--- src/rtl/sar_pkg.sv ---
// Shared definitions for the successive-approximation ADC controller:
// state encoding, parameter limits and a counter-width helper.
package sar_pkg;

    localparam int WIDTH_MIN = 2;
    localparam int WIDTH_MAX = 16;

    typedef logic [1:0] sar_state_t;

    localparam sar_state_t ST_IDLE   = 2'd0;
    localparam sar_state_t ST_SAMPLE = 2'd1;
    localparam sar_state_t ST_CONV   = 2'd2;
    localparam sar_state_t ST_DONE   = 2'd3;

    // Bits needed to hold the values 0..n inclusive.
    function automatic int cnt_width(input int n);
        int w;
        w = $clog2(n + 1);
        return (w < 1) ? 1 : w;
    endfunction

    function automatic int max_int(input int a, input int b);
        return (a > b) ? a : b;
    endfunction

endpackage

--- src/rtl/sar_timer.sv ---
// Loadable down-counter; expire is high during the last cycle of a loaded interval.
module sar_timer
    import sar_pkg::*;
#(
    parameter int CW = 2
) (
    input  logic          clk,
    input  logic          rst,
    input  logic          load,
    input  logic [CW-1:0] load_val,
    output logic          expire
);

    logic [CW-1:0] count;

    // A load on the expiring cycle wins, so back-to-back intervals have no gap.
    always_ff @(posedge clk) begin
        if (rst) begin
            count <= '0;
        end else if (load) begin
            count <= load_val;
        end else if (count != '0) begin
            count <= count - 1'b1;
        end
    end

    assign expire = (count == CW'(1));

endmodule

--- src/rtl/sar_adc_ctrl.sv ---
// Successive-approximation controller: tracks the input, then decides one code
// bit per SETTLE cycles, MSB first, from the comparator.
module sar_adc_ctrl
    import sar_pkg::*;
#(
    parameter int WIDTH      = 8,
    parameter int SAMPLE_CYC = 2,
    parameter int SETTLE     = 2
) (
    input  logic             clk,
    input  logic             rst,
    input  logic             start,
    input  logic             cmp,
    output logic             sample,
    output logic [WIDTH-1:0] dac_code,
    output logic             busy,
    output logic             valid,
    output logic [WIDTH-1:0] result
);

    localparam int SCW = cnt_width(SETTLE);
    localparam int PCW = cnt_width(SAMPLE_CYC);
    localparam int TCW = max_int(SCW, PCW);
    localparam int IW  = $clog2(WIDTH);

    generate
        if (WIDTH < WIDTH_MIN || WIDTH > WIDTH_MAX) begin : g_bad_width
            $error("sar_adc_ctrl: WIDTH out of range");
        end
        if (SAMPLE_CYC < 1) begin : g_bad_sample
            $error("sar_adc_ctrl: SAMPLE_CYC must be >= 1");
        end
        if (SETTLE < 1) begin : g_bad_settle
            $error("sar_adc_ctrl: SETTLE must be >= 1");
        end
    endgenerate

    sar_state_t       state;
    logic [IW-1:0]    bit_idx;
    logic [WIDTH-1:0] decided;
    logic             timer_load;
    logic [TCW-1:0]   timer_val;
    logic             timer_expire;

    sar_timer #(
        .CW(TCW)
    ) u_timer (
        .clk     (clk),
        .rst     (rst),
        .load    (timer_load),
        .load_val(timer_val),
        .expire  (timer_expire)
    );

    // Trial code with the current bit kept or cleared by the comparator.
    always_comb begin
        decided = dac_code;
        if (!cmp) begin
            decided[bit_idx] = 1'b0;
        end
    end

    always_comb begin
        timer_load = 1'b0;
        timer_val  = TCW'(SAMPLE_CYC);
        case (state)
            ST_IDLE: begin
                if (start) begin
                    timer_load = 1'b1;
                    timer_val  = TCW'(SAMPLE_CYC);
                end
            end
            ST_SAMPLE: begin
                if (timer_expire) begin
                    timer_load = 1'b1;
                    timer_val  = TCW'(SETTLE);
                end
            end
            ST_CONV: begin
                if (timer_expire && bit_idx != '0) begin
                    timer_load = 1'b1;
                    timer_val  = TCW'(SETTLE);
                end
            end
            default: begin
                timer_load = 1'b0;
            end
        endcase
    end

    always_ff @(posedge clk) begin
        if (rst) begin
            state    <= ST_IDLE;
            bit_idx  <= '0;
            dac_code <= '0;
            result   <= '0;
        end else begin
            case (state)
                ST_IDLE: begin
                    if (start) begin
                        state <= ST_SAMPLE;
                    end
                end
                ST_SAMPLE: begin
                    if (timer_expire) begin
                        state    <= ST_CONV;
                        bit_idx  <= IW'(WIDTH - 1);
                        dac_code <= {1'b1, {(WIDTH-1){1'b0}}};
                    end
                end
                ST_CONV: begin
                    // The comparator only matters on the final settle cycle of each bit.
                    if (timer_expire) begin
                        if (bit_idx == '0) begin
                            state    <= ST_DONE;
                            dac_code <= decided;
                            result   <= decided;
                        end else begin
                            dac_code <= decided | (WIDTH'(1) << (bit_idx - 1'b1));
                            bit_idx  <= bit_idx - 1'b1;
                        end
                    end
                end
                default: begin
                    state <= ST_IDLE;
                end
            endcase
        end
    end

    assign sample = (state == ST_SAMPLE);
    assign busy   = (state != ST_IDLE);
    assign valid  = (state == ST_DONE);

endmodule
--- config.mk ---
export PLATFORM = ihp-sg13g2
export DESIGN_NAME = sar_adc_ctrl
export DESIGN_NICKNAME = d
export VERILOG_FILES = /design/src/rtl/sar_pkg.sv /design/src/rtl/sar_timer.sv /design/src/rtl/sar_adc_ctrl.sv
export SDC_FILE = /design/constraint.sdc
export NUM_CORES = 1
export LEC_CHECK = 0
export CORE_MARGIN = 24
export CORE_UTILIZATION = 45
export CTS_BUF_LIST = sg13g2_buf_4 sg13g2_buf_8 sg13g2_buf_16
export DETAILED_ROUTE_END_ITERATION = 7
export DONT_BUFFER_PORTS = 1
export GPL_TIMING_DRIVEN = 0
export PLACE_DENSITY_LB_ADDON = 0.08
export SETUP_SLACK_MARGIN = 0.15
export SKIP_CTS_REPAIR_TIMING = 1
export SYNTH_ARGS = -nofsm -noshare
export SYNTH_HDL_FRONTEND = slang
export SYNTH_HIERARCHICAL = 1
export SYNTH_SLANG_ARGS = --single-unit
export TNS_END_PERCENT = 1
--- constraint.sdc ---
create_clock -name clk -period 1.1 [get_ports clk]
set_input_delay 0.165 -clock clk [delete_from_list [all_inputs] [get_ports clk]]
set_output_delay 0.165 -clock clk [all_outputs]
set_load 0.03 [all_outputs]
==> key figures, run 1 <==
Detailed routing
  – Metal2 Routed Length: 2.364 mm
  – Routed Metal3 length: 1.884 mm
  – DR vias/cell: about 5.7
  – Drt first pass iters: 4
  – Metal4 routed WL: 131 microns
  – Routed vias: ~1100
  – Avg WL per Cell: 22.69 microns
  – Antenna viol nets, final: 0
  – DR iter-0 viols: 86
  – Number of remaining DRC errors: 0
  – Final WL: 4.379 mm

Global routing
  – First-pass GRT wire length: 6.616 mm
  – Total GRT Usage: 4.341%
  – Antenna violations before repair: 0
  – Largest net degree at the start of global routing: 9
  – Grt total ovfl: 0
  – Vias in the first global route: between 1000 and 1500

Floorplanning
  – Die width: 118.1 microns
  – Well-Tap Cells: 0
  – IO Pins: 23
  – Core area: ~4500 sq um
  – Die height: 118.1 microns
  – Initial core utilization: 49.11%
  – Rows: 17
  – Floorplan die area: approximately 14000 sq um

Logic synthesis
  – Top-area cell type share of the netlist area: 50.94%
  – Gate Count Post-Synth: 145
  – Mapped cell area: 2212 sq um
  – Yosys Warn Count: 4
  – Mapped Avg Cell Area: 15.25 sq um
  – Area leader, netlist: dfrbpq_1
  – Number of synthesized register bits: 23
  – Yosys cell types: 24
  – Sequential fraction of the synthesis area: 50.94%
  – Synth area leaders: dfrbpq_1, a21oi_1, o21ai_1

Status
  – Status: finished clean

Power
  – Leakage Power: approximately 120 nW
  – Power Density: 592.1 nW/um^2
  – Maximum vdd drop: between 0.004 and 0.005 V
  – Design Power: 1.639 mW

CTS
  – H-tree level count: 2
  – CTS tree: built
  – Root buf cell: buf_4
  – Clock Tree Buf Depth: 2
  – CTS buffer count: 5
  – Clock Sinks: 23
  – Later-pin clock latency in the skew report: 0.19 ns
  – Clock transition at path regs: 0.04 ns

Placement
  – RePlAce Congestion: 0.4950
  – Dpl ws: -0.09175 ns
  – Number of port buffers: 0
  – Dpl hpwl: 3.191 mm

Final layout
  – Layout Area Growth over Synthesis: 25.18%
  – Share of cells above drive strength 1: between 20% and 30%
  – N_diodes: 0
  – Finished Core Util: a little over 60%
  – FF/Latch Area: 1129 sq um
  – Commonest non-fill, non-tap cell in the layout: tiehi
  – Most frequent cells in the layout: tiehi, dfrbpq_1, nand2_1, o21ai_1, a21oi_1
  – FILL cells: about 250
  – Footprint of the multi-input gates: 1045 sq um
  – Final net count: 198

STA
  – Max-fanout violation count: 0
  – Rel. slew slack: about nine tenths
  – Setup WS post-layout: about 0.035 ns
  – Tcrit/Tclk final: between 90% and 100%
  – Fmax: ~940 MHz
  – Fin crit period: roughly 1.1 ns
  – Final setup fails: 0
  – Worst Tran Pin Value: 0.2217 ns
  – RSZ-0062 raised after global routing: true
  – Slew Limit Fails: 0
  – Fin. Hold Viols: 0
  – Final Skew: about 0.0023 ns

Setup path
  – Crit Path Max Fanout: 4
  – CP peak stage delay: 0.19 ns
  – Worst path cell trace: nor2b_2, buf_2, buf_1, nor2b_2, buf_2, o21ai_1, nand3_1, nor2b_1
  – RR Endpoint: bit_idx[1]
  – Worst R2R Setup Slack: 0.03 ns
  – Critical path class: reg2reg
  – Critical Path Slowest Stage Cell: dfrbpq_2
  – Reg2Reg Depth: 8
  – Endpoint type of the worst setup path: flop
  – Reg-to-reg startpoint: u_timer/count[0]
  – Worst EP arrival: 1.13 ns
  – Startpoint types: flop
  – Worst Path Required: 1.16 ns

Worst hold path
  – Hold EP: u_timer/count[1]
  – Hold Crit Start: rst
  – Hold Crit Class: in2reg
  – Depth of the worst hold-timing path: 1

Job
  – Max_cap viols: 0
cell families (layout without fill, tap and decap cells):
| family | Yosys count | after routing | share of synthesized area [%] |
|---|---|---|---|
| xor gates and xnor gates | 1 | 1 | 0.6563 |
| DFF | 23 | 23 | 50.94 |
| other | 3 | 25 | 0.9844 |
| buffers and inverters | 13 | 39 | 4.922 |
| AOI/OAI and AO/OA | 43 | 43 | 17.64 |
| and+or+nand+nor | 62 | 62 | 24.86 |
critical path: cells and delay by family, from the launching register on:
kind / cells / cell delay, ns
simple gates: 4 / 0.38
buf+inv: 3 / 0.28
flops: 1 / 0.19
compound gates: 1 / 0.07
metrics by stage:
step / hold WS, ns / instance area (sq um) / setup TNS, ns / cells
6_report: 0.02669 / 2769 / 0 / 193
5_1_grt: 0.005131 / 2769 / -0.1704 / 193
4_1_cts: 0.01904 / 2518 / -1.334 / 181
3_5_place_dp: 0.2279 / 2440 / -0.8542 / 175
3_3_place_gp: 0.2203 / 2382 / -0.04140 / 167
2_1_floorplan: 0.2177 / 2382 / 0 / 167
how the worst max path moves through the flow:
stage	end	slack, ns	startpoint	cells after the start
2_1_floorplan	result[0]	0.13	u_timer/count[0]	6
3_3_place_gp	result[0]	-0.04	u_timer/count[0]	6
3_5_place_dp	result[1]	-0.09	u_timer/count[0]	8
4_1_cts	result[2]	-0.11	u_timer/count[0]	8
5_1_grt	u_timer/count[1]	-0.06	u_timer/count[0]	8
6_report	bit_idx[1]	0.03	u_timer/count[0]	8
state kept, by name (all words and copies together), names as in the netlist:
register	flops
bit_idx	3
u_timer/count	2
result	8
state	2
dac_code	8
synth_stat cells (all sizes together):
cell	count
inv	6
a21oi	26
buf	7
nand2b	5
nor2	5
xor2	1
nand2	21
nor3	5
nor4	1
tielo	1
or2	4
nand3	5
dfrbpq	23
nor2b	9
tiehi	2
o21ai	17
and2	2
nand3b	5
layer usage:
| metal | vias to the layer above | GRT usage [%] | share of wire [%] |
|---|---|---|---|
| Metal1 | 582 | - | - |
| Metal2 | 493 | 10.98 | 54 |
| Metal3 | 31 | 6.862 | 43 |
| Metal4 | 0 | 0 | 3.0 |
| Metal5 | - | 0 | 0 |
power by group:
group	total, mW	internal, mW	switching, mW
Sequential	1.16	1.15	0.0123
Combinational	0.132	0.0558	0.0762
Clock	0.347	0.170	0.177
Total	1.64	1.37	0.265
area by class of cell:
cell class              count  share of cell area, %
flip-flops and latches     23                  40.76
plain buffers               7                  2.752
multi-input cells         106                  37.75
repair buffers             20                  8.191
tie cells                  25                  6.553
clock buffers               5                  2.621
clock inverters             1                 0.1966
inverters                   6                  1.180
No activity file was read; power rests on OpenSTA's default activity.
==> run 2: changes to the inputs <==
- clock period: 1.1 -> 1.4 ns (I/O delays scaled with it)
==> key figures, run 2 (synthesized netlist as in run 1, its figures left out) <==
Detailed routing
  – Metal4 routed WL: 58 microns (-56%)
  – Final WL: 4.125 mm (-5.8%)
  – Antenna viol nets, final: 0 (unchanged)
  – DR vias/cell: 5.630 (-1.8%)
  – Metal2 Routed Length: 2.216 mm (-6.3%)
  – Avg WL per Cell: 22.79 microns (+0.44%)
  – Routed vias: 1019 (-7.9%)
  – Drt first pass iters: 4 (unchanged)
  – Number of remaining DRC errors: 0 (unchanged)
  – DR iter-0 viols: 132 (+53%)
  – Routed Metal3 length: 1.851 mm (-1.8%)

STA
  – Final Skew: 0.004187 ns (+0.001840 ns)
  – Fmax: 817.6 MHz (-13%)
  – Max-fanout violation count: 0 (unchanged)
  – Fin crit period: 1.223 ns (+0.1578 ns)
  – Worst Tran Pin Value: 0.2794 ns (+0.05766 ns)
  – Final setup fails: 0 (unchanged)
  – Rel. slew slack: 88.86% (-2.3 points)
  – Fin Hold WS: 0.07284 ns (+0.04615 ns)
  – TNS Setup: 0 ns (unchanged)
  – Tcrit/Tclk final: 87.36% (-9.5 points)
  – Slew Limit Fails: 0 (unchanged)
  – RSZ-0062 raised after global routing: true
  – Fin. Hold Viols: 0 (unchanged)

CTS
  – Clock Tree Buf Depth: 2 (unchanged)
  – Clock Sinks: 23 (unchanged)
  – CTS buffer count: 5 (unchanged)
  – Root buf cell: buf_4
  – CTS tree: built
  – Clock transition at path regs: 0.04 ns (about the same)
  – H-tree level count: 2 (unchanged)
  – Later-pin clock latency in the skew report: 0.19 ns (about the same)

Power
  – Leakage Power: 131.1 nW (+9.2%)
  – Power Density: 502.5 nW/um^2 (-15%)
  – Maximum vdd drop: 0.008184 V (+67%)

Worst hold path
  – Hold Crit Start: rst
  – Hold Crit Class: in2reg
  – Hold EP: u_timer/count[1]
  – Depth of the worst hold-timing path: 1 (unchanged)

Placement
  – RePlAce Congestion: 0.4912 (-0.77%)
  – Placed inst area: 2429 sq um (-0.45%)
  – Number of port buffers: 0 (unchanged)
  – Post-placement cell count: 175 (unchanged)
  – Dpl hpwl: 3.248 mm (+1.8%)

Setup path
  – Worst path cell trace: buf_8, buf_2, nand3b_1, buf_4, nand3b_1, buf_2, buf_1, a21oi_1, nor2_1
  – CP peak stage delay: 0.19 ns (about the same)
  – Reg2Reg Depth: 9 (+1)
  – Reg-to-reg startpoint: state[1]
  – Worst EP arrival: 1.29 ns (+0.16 ns)
  – Critical Path Slowest Stage Cell: dfrbpq_1
  – Crit Path Max Fanout: 8 (+4)
  – Worst Path Required: 1.47 ns (+0.31 ns)
  – Endpoint type of the worst setup path: flop
  – RR Endpoint: result[1]
  – Worst R2R Setup Slack: 0.18 ns (+0.14 ns)
  – Startpoint types: flop
  – Critical path class: reg2reg

Final layout
  – Share of cells above drive strength 1: 8.287% (-13 points)
  – Most frequent cells in the layout: a21oi_1, tiehi, dfrbpq_1
  – Layout Area Growth over Synthesis: 13.78%
  – Commonest non-fill, non-tap cell in the layout: a21oi_1
  – N_diodes: 0 (unchanged)
  – Finished Core Util: 55.88% (-5.6 points)
  – Design Area, Final: 2517 sq um (-9.1%)
  – Biggest regs: dac_code x8, result x8, bit_idx x3
  – Final net count: 186 (-6.1%)
  – Final std cells w/o fill: 181 (-6.2%)

Global routing
  – First-pass GRT wire length: 6.451 mm (-2.5%)
  – Vias in the first global route: 995 (-3.6%)
  – Grt total ovfl: 0 (unchanged)
  – Antenna violations before repair: 0 (unchanged)
  – Total GRT Usage: 4.239% (-0.10 points)
  – Largest net degree at the start of global routing: 9 (unchanged)

Floorplanning
  – Die height: 118.1 microns (unchanged)
  – Die width: 118.1 microns (unchanged)
  – Core area: 4503 sq um (unchanged)
  – Floorplan die area: 13950 sq um (unchanged)
  – Initial core utilization: 49.11% (unchanged)
  – Rows: 17 (unchanged)
  – Well-Tap Cells: 0 (unchanged)
  – IO Pins: 23 (unchanged)

Job
  – Max_cap viols: 0 (unchanged)

Status
  – Status: finished clean
[run 2: final cells by class]
cell class                      count  area (sq um)
Multi-Input combinational cell    106         961.6
Buffer                              7         76.20
Clock inverter                      1         5.443
Timing Repair Buffer                8         59.88
Sequential cell                    23          1127
Tie cell                           25         181.4
Clock buffer                        5         72.58
Inverter                            6         32.66
Fill cell                         268          1987
[run 2: worst max-delay path by stage]
stage	endpoint	cells after the start	startpoint	slack (ns)
after floorplan	u_timer/count[0]	7	u_timer/count[0]	0.38
after global placement	result[0]	6	u_timer/count[0]	0.21
after detailed placement	result[1]	9	state[1]	0.15
after CTS	result[1]	8	u_timer/count[0]	0.12
after global routing	result[1]	9	state[1]	0.09
final	result[1]	9	state[1]	0.18
[run 2: worst max-delay path, delay by kind of cell, from the launching register on]
| kind | cells | cell delay, ns |
|---|---|---|
| and+or+nand+nor | 3 | 0.25 |
| DFF | 1 | 0.19 |
| buffers and inverters | 5 | 0.54 |
| AOI/OAI and AO/OA | 1 | 0.12 |
[run 2: metrics by stage]
stage	setup WS (ns)	total power [mW]
final	0.1770	1.265
after detailed placement	0.1454	1.005
after global routing	0.09496	1.317
after floorplan	0.3757	0.9857
after CTS	0.1234	1.273
after global placement	0.2051	0.9981
[run 2: where the power goes]
group	total, mW	switching [mW]	internal, mW
Sequential	0.911	0.00954	0.901
Clock	0.267	0.134	0.134
Combinational	0.0862	0.0533	0.0329
Total	1.26	0.197	1.07
[run 2: per-layer routing]
layer | GRT usage, % | part of all wire [%]
Metal5 | 0 | 0
Metal2 | 10.57 | 54
Metal4 | 0 | 1.4
Metal3 | 6.811 | 45
==> run 3: changes to the inputs <==
==> constraint.sdc (replaced) <==
create_clock -name clk -period 1.4 [get_ports clk]
set_input_delay 0.21 -clock clk [delete_from_list [all_inputs] [get_ports clk]]
set_output_delay 0.21 -clock clk [all_outputs]
set_load 0.005 [all_outputs]
==> key figures, run 3 (synthesized netlist as in run 1, its figures left out) <==
Final layout
  – Final net count: 186 (unchanged)
  – FILL cells: 268 (unchanged)
  – Most frequent cells in the layout: a21oi_1, tiehi, dfrbpq_1
  – Final std cells w/o fill: 181 (unchanged)
  – Biggest regs: dac_code x8, result x8, bit_idx x3
  – Footprint of the multi-input gates: 958.0 sq um (-0.38%)
  – N_diodes: 0 (unchanged)
  – Commonest non-fill, non-tap cell in the layout: a21oi_1
  – Share of cells above drive strength 1: 8.287% (unchanged)
  – Layout Area Growth over Synthesis: 13.70% (about the same)
  – FF/Latch Area: 1127 sq um (unchanged)

Floorplanning
  – Die width: 118.1 microns (unchanged)
  – Core area: 4503 sq um (unchanged)
  – Floorplan die area: 13950 sq um (unchanged)
  – IO Pins: 23 (unchanged)
  – Initial core utilization: 49.11% (unchanged)
  – Die height: 118.1 microns (unchanged)
  – Well-Tap Cells: 0 (unchanged)
  – Rows: 17 (unchanged)

Worst hold path
  – Hold Crit Class: in2reg
  – Hold Crit Start: rst
  – Depth of the worst hold-timing path: 1 (unchanged)
  – Hold EP: u_timer/count[1]

Placement
  – Number of port buffers: 0 (unchanged)
  – RePlAce Congestion: 0.4912 (unchanged)
  – Dpl hpwl: 3.248 mm (unchanged)
  – Post-placement cell count: 175 (unchanged)

Job
  – Max_cap viols: 0 (unchanged)

STA
  – Fmax: 853.3 MHz (+4.4%)
  – RSZ-0062 raised after global routing: true
  – Rel. slew slack: 88.86% (about the same)
  – Tcrit/Tclk final: 83.71% (-3.7 points)
  – TNS Setup: 0 ns (unchanged)
  – Max-fanout violation count: 0 (unchanged)
  – Fin crit period: 1.172 ns (-0.05115 ns)
  – Final Skew: 0.004123 ns (-0.00006463 ns)
  – Slew Limit Fails: 0 (unchanged)
  – Worst Tran Pin Value: 0.2793 ns (-0.00002098 ns)
  – Final setup fails: 0 (unchanged)
  – Fin. Hold Viols: 0 (unchanged)

Detailed routing
  – Routed Metal3 length: 1.860 mm (+0.49%)
  – Drt first pass iters: 4 (unchanged)
  – Metal4 routed WL: 56 microns (-3.4%)
  – DR vias/cell: 5.630 (unchanged)
  – Final WL: 4.125 mm (unchanged)
  – DR iter-0 viols: 140 (+6.1%)
  – Avg WL per Cell: 22.79 microns (unchanged)
  – Metal2 Routed Length: 2.209 mm (-0.32%)
  – Antenna viol nets, final: 0 (unchanged)
  – Number of remaining DRC errors: 0 (unchanged)
  – Routed vias: 1019 (unchanged)

Power
  – Maximum vdd drop: 0.008183 V (about the same)
  – Power Density: 499.9 nW/um^2 (-0.53%)
  – Leakage Power: 131.4 nW (+0.28%)

CTS
  – Clock transition at path regs: 0.04 ns (about the same)
  – Clock Sinks: 23 (unchanged)
  – H-tree level count: 2 (unchanged)
  – Clock Tree Buf Depth: 2 (unchanged)
  – CTS buffer count: 5 (unchanged)
  – CTS tree: built
  – Later-pin clock latency in the skew report: 0.19 ns (about the same)
  – Root buf cell: buf_4

Status
  – Status: finished clean

Setup path
  – Crit Path Max Fanout: 8 (unchanged)
  – Worst EP arrival: 1.24 ns (-0.05 ns)
  – Endpoint type of the worst setup path: flop
  – Critical path class: reg2reg
  – Worst R2R Setup Slack: 0.23 ns (+0.05 ns)
  – RR Endpoint: result[1]
  – Reg2Reg Depth: 8 (-1)
  – Worst Path Required: 1.47 ns (about the same)
  – Startpoint types: flop
  – Reg-to-reg startpoint: u_timer/count[0]

Global routing
  – First-pass GRT wire length: 6.451 mm (unchanged)
  – Grt total ovfl: 0 (unchanged)
  – Total GRT Usage: 4.239% (unchanged)
  – Antenna violations before repair: 0 (unchanged)
  – Vias in the first global route: 995 (unchanged)
  – Largest net degree at the start of global routing: 9 (unchanged)
-- run 3: cell count changes in the layout (fill, tap and decap cells not counted) --
cell / before / now
nor2b_1: 7 / 8
nor2b_2: 2 / 1
buf_2: 2 / 3
buf_1: 11 / 10
-- run 3: worst max-delay path by stage --
| stage | startpoint | to | slack, ns | cells past startpoint |
|---|---|---|---|---|
| after detailed placement | state[1] | result[1] | 0.15 | 9 |
| after CTS | u_timer/count[0] | result[1] | 0.12 | 8 |
| after floorplan | u_timer/count[0] | u_timer/count[0] | 0.38 | 7 |
| after global routing | u_timer/count[0] | u_timer/count[1] | 0.13 | 6 |
| final | u_timer/count[0] | result[1] | 0.23 | 8 |
| after global placement | u_timer/count[0] | result[0] | 0.21 | 6 |
-- run 3: report_power, final --
| part | internal [mW] | total [mW] | switching, mW |
|---|---|---|---|
| clock network | 0.134 | 0.267 | 0.134 |
| logic | 0.0320 | 0.0797 | 0.0477 |
| registers | 0.901 | 0.910 | 0.00852 |
-- run 3: worst max-delay path, cell delays in order (launching register included) --
cell and delay [ns]:
dfrbpq_1 0.20, nor2b_2 0.16, nand3b_1 0.11, buf_4 0.11, nand3b_1 0.10, buf_2 0.10, buf_2 0.12, a21oi_1 0.10
nor2_1 0.05
-- run 3: routing by layer --
metal / global-route usage (%) / part of all wire, %
Metal4: 0 / 1.4
Metal3: 6.811 / 45
Metal2: 10.57 / 54
Metal5: 0 / 0
-- run 3: stage by stage --
stage	area (sq um)	hold slack, ns	power (mW)	util, %	setup WS, ns
floorplan	2371	0.2627	0.9789	-	0.3757
global placement	2371	0.2668	0.9913	52.66	0.2072
detailed placement	2429	0.2703	0.9981	53.95	0.1454
CTS	2508	0.06701	1.267	55.68	0.1234
global route	2515	0.05238	1.309	55.84	0.1332
finish	2515	0.07285	1.257	55.84	0.2281
-- run 3: area by class of cell --
type                            count  share of cell area [%]
Buffer                              7                   3.030
Clock buffer                        5                   2.886
Clock inverter                      1                  0.2165
Inverter                            6                   1.299
Multi-Input combinational cell    106                   38.10
Sequential cell                    23                   44.81
Tie cell                           25                   7.215
Timing Repair Buffer                8                   2.453
